==> src/rtl/atm_account_arbiter.sv <==
// atm_account_arbiter: round-robin arbiter that serialises ATM balance,
// withdraw and deposit transactions onto one shared account balance store.
// Each granted transaction runs as an atomic load / execute / write / respond
// sequence, so two terminals can never interleave on the same balance.
module atm_account_arbiter #(
    parameter int          NUM_REQ  = 2,
    parameter int          NUM_ACC  = 10,
    parameter int          BAL_W    = 16,
    parameter int unsigned INIT_BAL = 500
) (
    input  logic                     clk,
    input  logic                     rst,
    input  logic [NUM_REQ-1:0]       req,
    input  logic [2*NUM_REQ-1:0]     req_op,
    input  logic [4*NUM_REQ-1:0]     req_acc,
    input  logic [BAL_W*NUM_REQ-1:0] req_amount,
    output logic [NUM_REQ-1:0]       grant,
    output logic [NUM_REQ-1:0]       done,
    output logic [1:0]               status,
    output logic [BAL_W-1:0]         bal_out
);

    localparam int               PTR_W     = (NUM_REQ > 1) ? $clog2(NUM_REQ) : 1;
    localparam logic [PTR_W-1:0] LAST_REQ  = PTR_W'(NUM_REQ - 1);
    localparam logic [4:0]       NUM_ACC_L = 5'(NUM_ACC);
    localparam logic [BAL_W-1:0] INIT_VAL  = BAL_W'(INIT_BAL);

    localparam logic [1:0] OP_BAL = 2'b00;
    localparam logic [1:0] OP_WD  = 2'b01;
    localparam logic [1:0] OP_DEP = 2'b10;
    localparam logic [1:0] OP_RSV = 2'b11;

    localparam logic [1:0] ST_OK    = 2'b00;
    localparam logic [1:0] ST_INSUF = 2'b01;
    localparam logic [1:0] ST_OVF   = 2'b10;
    localparam logic [1:0] ST_BAD   = 2'b11;

    typedef enum logic [2:0] {
        S_IDLE,
        S_LOAD,
        S_EXEC,
        S_WRITE,
        S_RESP
    } state_t;

    state_t state;
    state_t next_state;

    // Round-robin pointer and the latched winner of the current transaction
    logic [PTR_W-1:0] ptr;
    logic [PTR_W-1:0] win_sel;
    logic             win_found;
    logic [PTR_W-1:0] win_idx;

    // Operands captured once in IDLE
    logic [1:0]       op_r;
    logic [3:0]       acc_r;
    logic [BAL_W-1:0] amt_r;

    // Working values for the read-check-write sequence
    logic [BAL_W-1:0] bal_reg;
    logic             acc_bad;
    logic [BAL_W-1:0] new_bal;
    logic [1:0]       res_code;
    logic             wr_ok;

    // Balance store and its combinational read port
    logic [BAL_W-1:0] mem [NUM_ACC];
    logic [BAL_W-1:0] rd_data;
    logic             acc_bad_c;

    // Execute-stage results
    logic [BAL_W:0]   sum;
    logic [BAL_W-1:0] exec_bal;
    logic [1:0]       exec_code;
    logic             exec_wr;

    // State register; reset aborts any transaction in flight
    always_ff @(posedge clk or posedge rst) begin
        if (rst) begin
            state <= S_IDLE;
        end else begin
            state <= next_state;
        end
    end

    // Next-state logic: fixed five-step sequence once a winner is chosen
    always_comb begin
        next_state = state;
        case (state)
            S_IDLE:  if (win_found) next_state = S_LOAD;
            S_LOAD:  next_state = S_EXEC;
            S_EXEC:  next_state = S_WRITE;
            S_WRITE: next_state = S_RESP;
            S_RESP:  next_state = S_IDLE;
            default: next_state = S_IDLE;
        endcase
    end

    // Pick the first active request at or after the pointer, wrapping around
    always_comb begin
        int idx;
        idx       = 0;
        win_found = 1'b0;
        win_sel   = '0;
        for (int k = 0; k < NUM_REQ; k++) begin
            idx = int'(ptr) + k;
            if (idx >= NUM_REQ) begin
                idx = idx - NUM_REQ;
            end
            if (!win_found && req[idx]) begin
                win_found = 1'b1;
                win_sel   = PTR_W'(idx);
            end
        end
    end

    // Read mux over the balance store; out-of-range accounts read as zero
    always_comb begin
        rd_data   = '0;
        acc_bad_c = ({1'b0, acc_r} >= NUM_ACC_L);
        for (int i = 0; i < NUM_ACC; i++) begin
            if (acc_r == 4'(i)) begin
                rd_data = mem[i];
            end
        end
    end

    // Transaction result: bad requests win over op-specific checks
    always_comb begin
        sum       = {1'b0, bal_reg} + {1'b0, amt_r};
        exec_code = ST_OK;
        exec_bal  = bal_reg;
        exec_wr   = 1'b0;
        if (acc_bad || (op_r == OP_RSV)) begin
            exec_code = ST_BAD;
            exec_bal  = '0;
        end else begin
            case (op_r)
                OP_WD: begin
                    if (amt_r > bal_reg) begin
                        exec_code = ST_INSUF;
                    end else begin
                        exec_bal = bal_reg - amt_r;
                        exec_wr  = 1'b1;
                    end
                end
                OP_DEP: begin
                    if (sum[BAL_W]) begin
                        exec_code = ST_OVF;
                    end else begin
                        exec_bal = sum[BAL_W-1:0];
                        exec_wr  = 1'b1;
                    end
                end
                default: begin
                    exec_code = ST_OK;
                end
            endcase
        end
    end

    // Per-state datapath and registered outputs
    always_ff @(posedge clk or posedge rst) begin
        if (rst) begin
            ptr      <= '0;
            win_idx  <= '0;
            op_r     <= OP_BAL;
            acc_r    <= '0;
            amt_r    <= '0;
            bal_reg  <= '0;
            acc_bad  <= 1'b0;
            new_bal  <= '0;
            res_code <= ST_OK;
            wr_ok    <= 1'b0;
            grant    <= '0;
            done     <= '0;
            status   <= ST_OK;
            bal_out  <= '0;
        end else begin
            case (state)
                S_IDLE: begin
                    if (win_found) begin
                        win_idx          <= win_sel;
                        op_r             <= req_op[2*win_sel +: 2];
                        acc_r            <= req_acc[4*win_sel +: 4];
                        amt_r            <= req_amount[BAL_W*win_sel +: BAL_W];
                        grant            <= '0;
                        grant[win_sel]   <= 1'b1;
                    end
                end
                S_LOAD: begin
                    acc_bad <= acc_bad_c;
                    bal_reg <= acc_bad_c ? '0 : rd_data;
                end
                S_EXEC: begin
                    new_bal  <= exec_bal;
                    res_code <= exec_code;
                    wr_ok    <= exec_wr;
                end
                S_WRITE: begin
                    done          <= '0;
                    done[win_idx] <= 1'b1;
                    status        <= res_code;
                    bal_out       <= new_bal;
                end
                S_RESP: begin
                    done  <= '0;
                    grant <= '0;
                    wr_ok <= 1'b0;
                    ptr   <= (win_idx == LAST_REQ) ? '0 : win_idx + 1'b1;
                end
                default: begin
                    done <= '0;
                end
            endcase
        end
    end

    // Balance store: single write port owned by the WRITE step
    always_ff @(posedge clk or posedge rst) begin
        if (rst) begin
            for (int i = 0; i < NUM_ACC; i++) begin
                mem[i] <= INIT_VAL;
            end
        end else if ((state == S_WRITE) && wr_ok) begin
            for (int i = 0; i < NUM_ACC; i++) begin
                if (acc_r == 4'(i)) begin
                    mem[i] <= new_bal;
                end
            end
        end
    end

endmodule
==> config.mk <==
export PLATFORM = ihp-sg13g2
export DESIGN_NAME = atm_account_arbiter
export DESIGN_NICKNAME = d
export VERILOG_FILES = /design/src/rtl/atm_account_arbiter.sv
export SDC_FILE = /design/constraint.sdc
export NUM_CORES = 1
export LEC_CHECK = 0
export BUFFER_PORTS_ARGS = -buffer_cell sg13g2_buf_1
export CAP_MARGIN = 20
export CORE_MARGIN = 20
export CORE_UTILIZATION = 35
export CTS_CLUSTER_DIAMETER = 100
export CTS_CLUSTER_SIZE = 6
export DETAILED_ROUTE_END_ITERATION = 12
export PLACE_DENSITY = 0.58
export REMOVE_ABC_BUFFERS = 1
export SLEW_MARGIN = 20
export SYNTH_ARGS = -nofsm -noshare
export SYNTH_HDL_FRONTEND = slang
export SYNTH_SLANG_ARGS = --single-unit
==> constraint.sdc <==
create_clock -name clk -period 13.2 [get_ports clk]
set_input_delay 2.64 -clock clk [delete_from_list [all_inputs] [get_ports clk]]
set_output_delay 2.64 -clock clk [all_outputs]
set_load 0.005 [all_outputs]
==> results of run 1 <==
[per-layer routing]
layer,wire length (um),GRT usage [%],up-vias
Metal5,0,0,-
Metal4,931,0.0584,0
Metal3,24200,13.1,167
Metal2,23800,16.3,4732
Metal1,-,-,5058
[power breakdown]
group          switching, mW  internal, mW
Clock                  0.253         0.574
Sequential             0.112          1.29
Combinational          0.494         0.315
Total                  0.860          2.18
[final timing paths]
check	from	end	slack [ns]	depth (start not counted)
min in group asynchronous	rst	bal_out[2]$_DFFE_PP0P_	2.65	2
worst min register to register	mem[37]$_DFFE_PP1P_	mem[37]$_DFFE_PP1P_	0.28	2
worst min-delay path	mem[37]$_DFFE_PP1P_	mem[37]$_DFFE_PP1P_	0.28	2
max in group clk	req[1]	amt_r[12]$_DFFE_PP0P_	9.70	8
worst max register to register	amt_r[1]$_DFFE_PP0P_	new_bal[7]$_DFFE_PP0P_	10.42	12
worst max-delay path	rst	mem[47]$_DFFE_PP0P_	9.07	8
[critical path, cell delays in order]
cell   delay (ns)
buf_1        0.05
inv_1        0.14
buf_1        0.22
buf_1        0.25
buf_1        0.24
buf_1        0.24
buf_1        0.22
buf_1        0.25
[cells by family (layout without fill, tap and decap cells)]
group,after synthesis,count (layout),synth area share [%]
AO/OA/AOI/OAI,313,313,14.4
buffers and inverters,171,326,6.16
AND/OR/NAND/NOR,437,437,16.1
flip-flops,245,245,52.4
multiplexers,123,123,9.75
XOR/XNOR,19,19,1.20
[through the flow]
stage / cells / cell area [um2] / worst slack (ns) / hold slack, ns / util [%]
6_report: 1463 / 25700 / 9.07 / 0.281 / 40.4
2_1_floorplan: 1188 / 21800 / 6.21 / 0.260 / -
3_5_place_dp: 1405 / 23300 / 8.72 / 0.273 / 36.6
5_1_grt: 1463 / 25700 / 8.95 / 0.286 / 40.4
4_1_cts: 1463 / 25700 / 9.06 / 0.280 / 40.4
3_3_place_gp: 1405 / 23300 / 8.79 / 0.269 / 36.6
[cells in the final DEF (no fill, tap or decap), types with 11 or more instances in the layout]
| cell | netlist | routed |
|---|---|---|
| a21o_1 | 21 | 21 |
| a21oi_1 | 42 | 42 |
| a221oi_1 | 45 | 45 |
| a22oi_1 | 64 | 64 |
| and2_1 | 26 | 26 |
| buf_1 | 88 | 217 |
| buf_16 | 1 | 48 |
| dfrbpq_1 | 245 | 245 |
| inv_1 | 49 | 50 |
| mux2_1 | 123 | 123 |
| nand2_1 | 162 | 162 |
| nand2b_1 | 54 | 54 |
| nand3_1 | 25 | 25 |
| nand4_1 | 11 | 11 |
| nor2_1 | 77 | 77 |
| nor2b_1 | 16 | 16 |
| nor3_1 | 18 | 18 |
| nor4_1 | 14 | 14 |
| o21ai_1 | 139 | 139 |
| xnor2_1 | 14 | 14 |
[final cells by class]
cell class / count / area (um2)
Timing Repair Buffer: 217 / 1570
Fill cell: 3859 / 38000
Clock buffer: 57 / 2390
Multi-Input combinational cell: 892 / 9480
Sequential cell: 245 / 12000
Clock inverter: 1 / 5.44
Inverter: 51 / 281
==> flow_metrics.tcl, run 1 <==
set metrics [dict create \
    first_pass_iters 4 \
    weighted_congestion_at_the_end_of_routability_driven_global_placement 0.522 \
    run_status "finished, final reports clean" \
    tap-cell-count 0 \
    globalRouteOverflowTotal 0 \
    final_wl_um 48900 \
    ioPinCount 70 \
    synthMostInstantiatedCell "dfrbpq_1" \
    design.core.area_um2 63700 \
    cts_root_buf "buf_8" \
    flip_flop_count_of_the_largest_register_after_layout 160 \
    hold_viol_final 0 \
    clock_skew_ns 0.0128 \
    grt_antenna_before_repair 0 \
    grt_setup_unrepaired "no" \
    timing_worst_slew_pin_value_ns 1.04 \
    cts_max_level 3 \
    syn-cell-area_um2 22900 \
    yosys-top-cells-area "dfrbpq_1 52%, mux2_1 9.7%, o21ai_1 5.5%" \
    synthesis.yosys.warnings 1 \
    synth.distinct_cells 40 \
    cts_made_buffers 50 \
    p_total_mw 3.04 \
    tritoncts "built" \
    die_height_um 296 \
    cp-start-kind "input pin" \
    area.growth.synth_to_final_pct 12.4 \
    antenna_diodes 0 \
    ys_dominant_reg_cell "dfrbpq_1" \
    port_buffers 69 \
    max_slew_margin_pct 58.5 \
    finalSetupViolations 0 \
    die_width_um 296 \
    worst_setup_path_type "in2async" \
    detailed_route_vias_per_instance 6.81 \
    grt_use_total_pct 7.29 \
    power_per_cell_area_nw_per_um2 118 \
    rows 66 \
    power.ir.vdd_worst_mv 2.95 \
    ys_seq_area_share_pct 52.4 \
    synth.largest_area_cell "dfrbpq_1" \
    dieArea_um2 87500 \
    synthesized_area_per_cell_um2 17.5 \
    grt_max_degree 9 \
    worst_skew_pair.late_latency_ns 0.33 \
    start_util_pct 35.9 \
    cap_viol_max_count 0 \
    cts_post_setup_buffers_inserted 0 \
    ctsLongestPathBuffers 3 \
    num-nets-final 1505 \
    synth.ff_latch_count 245 \
    synthCells 1308 \
    number_of_max_fanout_violations_in_the_final_report 0 \
    worst_ep_arrival_time_ns 4.26 \
    hpwlAfterDp_um 37100 \
    critPathMaxFanout 8 \
    fin_setup_tns_ns 0 \
    p_leak_nw 2540 \
    register_bank_with_the_most_flops "mem" \
    cts_resized 0 \
    slew_viol_final 0 \
    netlist.area_leader.share_pct 52.4 \
    ant_nets 0 \
    wire_per_inst_um 33.4 \
    hold_class "reg2reg" \
    worst_setup_hold_path_clk_slew_ns 0.03 \
    synth_common_cells "245 x dfrbpq_1, 162 x nand2_1, 139 x o21ai_1" \
    global_route_wire_length_before_repair_um 75200 \
    cts.sinks 245 \
    detail_route.iter0.violations 454 \
    cts_hold_buffers 0 \
    cp.required_ns 13.33 \
    period_needed_ns 4.13 \
    num_vias 9957 \
    fmaxAchievable_ghz 0.242 \
    post-route-drc-count 0 \
    fin_crit_sh_pct 31.3 \
    final_layout_size_suffix_gt1_share_pct 4.85 \
    critPathCaptureType "async pin" \
    grt_pass1_vias 10500 \
]
No activity file was read; power rests on OpenSTA's default activity.
==> run 2: changes to the inputs <==
--- a/config.mk
+++ b/config.mk
@@ -5,6 +5,7 @@
 export SDC_FILE = /design/constraint.sdc
 export NUM_CORES = 1
 export LEC_CHECK = 0
+export ABC_AREA = 1
 export BUFFER_PORTS_ARGS = -buffer_cell sg13g2_buf_1
 export CAP_MARGIN = 20
 export CORE_MARGIN = 20
@@ -12,7 +13,7 @@
 export CTS_CLUSTER_DIAMETER = 100
 export CTS_CLUSTER_SIZE = 6
 export DETAILED_ROUTE_END_ITERATION = 12
-export PLACE_DENSITY = 0.58
+export PLACE_DENSITY = 0.6
 export REMOVE_ABC_BUFFERS = 1
 export SLEW_MARGIN = 20
 export SYNTH_ARGS = -nofsm -noshare
==> constraint.sdc (replaced) <==
create_clock -name clk -period 3.79 [get_ports clk]
set_input_delay 0.758 -clock clk [delete_from_list [all_inputs] [get_ports clk]]
set_output_delay 0.758 -clock clk [all_outputs]
set_load 0.005 [all_outputs]
==> flow_metrics.tcl, run 2 <==
set metrics [dict create \
    detailed_route_vias_per_instance 6.37 \
    cts_root_buf "buf_8" \
    start_util_pct 35.6 \
    layout.core_utilization_pct 40.7 \
    clock_skew_ns 0.00856 \
    ctsLongestPathBuffers 3 \
    flip_flop_count_of_the_largest_register_after_layout 160 \
    synthCells 1376 \
    worstHoldEndpoint "bal_out[12]$_DFFE_PP0P_" \
    wire_per_inst_um 30.5 \
    die_height_um 290 \
    power.ir.vdd_worst_mv 5.25 \
    period_needed_ns 2.79 \
    cts.sinks 245 \
    grt_use_total_pct 7.35 \
    worst_setup_hold_path_clk_slew_ns 0.02 \
    crit-reg2reg-capture "new_bal[7]$_DFFE_PP0P_" \
    cp.required_ns 3.99 \
    port_buffers 69 \
    final_wl_um 47600 \
    critPathCaptureType "register" \
    fillCellCount 3791 \
    cts_hold_buffers 0 \
    yosys-top-cells-area "dfrbpq_1 55%, nand2_1 10%, o21ai_1 9.3%" \
    worst_skew_pair.late_latency_ns 0.32 \
    worst_r2r_path_depth 26 \
    fin_setup_tns_ns 0 \
    max_slew_margin_pct 83.2 \
    worst_r2r_startpoint "amt_r[1]$_DFFE_PP0P_" \
    r2r_setup_slack_ns 1.0 \
    timing_worst_slew_pin_value_ns 0.421 \
    synth_common_cells "299 x nand2_1, 245 x dfrbpq_1, 224 x o21ai_1" \
    synthesis.yosys.warnings 1 \
    fin_crit_sh_pct 73.6 \
    grt_antenna_before_repair 0 \
    ioPinCount 70 \
    fmaxAchievable_ghz 0.358 \
    cap_viol_max_count 0 \
    p_sw_share_pct 28.3 \
    critPathMaxFanout 7 \
    global_route_wire_length_before_repair_um 72400 \
    mostFrequentLayoutCell "nand2_1" \
    globalRouteOverflowTotal 0 \
    cts_max_level 3 \
    number_of_max_fanout_violations_in_the_final_report 0 \
    layout_common_cells "299 x nand2_1, 245 x dfrbpq_1, 224 x o21ai_1, 211 x buf_1, 114 x inv_1" \
    place.detailed.instances 1503 \
    syn-cell-area_um2 21800 \
    grt_max_degree 9 \
    worst_ep_arrival_time_ns 2.99 \
    detail_route.iter0.violations 455 \
    p_leak_nw 2400 \
    finalSetupViolations 0 \
    weighted_congestion_at_the_end_of_routability_driven_global_placement 0.490 \
    final_layout_size_suffix_gt1_share_pct 8.07 \
    dieArea_um2 83800 \
    seqPwrFrac_pct 46.9 \
    ant_nets 0 \
    grt_setup_unrepaired "no" \
    num_vias 9940 \
    register_area_um2 12000 \
    hold_viol_final 0 \
    antenna_diodes 0 \
    synth.largest_area_cell "dfrbpq_1" \
    grt_pass1_vias 10300 \
    worst_setup_path_type "reg2reg" \
    hpwlAfterDp_um 36100 \
    synthMostInstantiatedCell "nand2_1" \
    rows 65 \
    internal_power_mw 7.58 \
    synth.distinct_cells 33 \
    tritoncts "built" \
    worst_hold_startpoint "bal_out[12]$_DFFE_PP0P_" \
    slew_viol_final 0 \
    netlist.area_leader.share_pct 55.1 \
    p_total_mw 10.6 \
    hold_path_depth 2 \
    run_status "finished, final reports clean" \
    power_per_cell_area_nw_per_um2 424 \
    multi_input_comb_area_um2 8360 \
    design.core.area_um2 61200 \
    area.growth.synth_to_final_pct 14.4 \
    cts_post_setup_buffers_inserted 0 \
    cp-start-kind "register" \
    ys_dominant_reg_cell "dfrbpq_1" \
    first_pass_iters 4 \
    cts_resized 0 \
    num-nets-final 1603 \
    synth.ff_latch_count 245 \
    hold_class "reg2reg" \
    clock_power_share_pct 27.3 \
    die_width_um 290 \
    synthesized_area_per_cell_um2 15.8 \
    post-route-drc-count 0 \
    register_bank_with_the_most_flops "mem" \
    ys_seq_area_share_pct 55.1 \
    power_share_of_the_combinational_group_pct 25.8 \
    finalNonFillerCells 1561 \
    cts_made_buffers 50 \
    power.net_switching_mw 2.99 \
    tap-cell-count 0 \
]
-- run 2: stage by stage --
step	hold WS, ns	setup WS, ns	instance area, um2
floorplan	0.266	-1.32	21000
global placement	0.275	1.16	22500
detailed placement	0.279	1.06	22500
CTS	0.287	1.04	24900
global route	0.296	0.748	24900
finish	0.285	1.00	24900
-- run 2: worst max path at each step --
stage,depth (start not counted),slack (ns),startpoint,end
floorplan,1,-1.32,rst,acc_bad$_DFFE_PP0P_
global placement,26,1.16,amt_r[1]$_DFFE_PP0P_,new_bal[5]$_DFFE_PP0P_
detailed placement,26,1.06,amt_r[1]$_DFFE_PP0P_,new_bal[7]$_DFFE_PP0P_
CTS,26,1.04,amt_r[1]$_DFFE_PP0P_,new_bal[4]$_DFFE_PP0P_
global route,26,0.75,amt_r[1]$_DFFE_PP0P_,new_bal[4]$_DFFE_PP0P_
finish,26,1.0,amt_r[1]$_DFFE_PP0P_,new_bal[7]$_DFFE_PP0P_
-- run 2: kinds of logic (layout without fill, tap and decap cells) --
logic type      Yosys count  count (layout)  share of synthesized area [%]
simple gates            571             571                           21.5
xor+xnor                 29              29                           1.93
compound gates          325             325                           14.4
buf+inv                 200             385                           6.59
mux                       6               6                          0.500
flops                   245             245                           55.1
-- run 2: cell type report --
type	count	share of cell area [%]
sequential	245	48.1
clock inverter	1	0.0218
timing repair buffer	211	6.14
multi-input combinational	931	33.5
clock buffer	57	9.59
inverter	116	2.58
-- run 2: metal layers --
layer	routed length, um	GRT usage (%)
Metal2	23400	16.8
Metal3	23100	12.8
Metal4	1080	0.0918
Metal5	0	0
-- run 2: power groups by stage --
stage                     Sequential (mW)  Clock (mW)  Combinational (mW)
after floorplan                      4.92           0                1.88
after global placement               4.97           0                2.70
after detailed placement             4.98           0                2.72
after CTS                            4.96        2.90                2.75
after global routing                 5.02        3.00                3.08
final                                4.96        2.89                2.73
-- run 2: critical path, cell delays in order, from the launching register on --
cell,delay (ns)
dfrbpq_1,0.24
xnor2_1,0.22
nand2_2,0.07
o21ai_1,0.09
nand2b_2,0.08
nor2b_2,0.11
a21oi_2,0.11
nand2b_2,0.07
nand3_1,0.07
nand3_1,0.14
nand2_2,0.05
nand2_2,0.06
nand2_2,0.04
nand3_1,0.10
nand2_1,0.07
nand3_1,0.11
nand2_1,0.07
nand3_1,0.11
nand2_2,0.06
nand3_1,0.20
buf_1,0.19
buf_1,0.13
o21ai_1,0.10
nor2_1,0.07
nand2_2,0.04
nand2_2,0.05
nand2_2,0.03
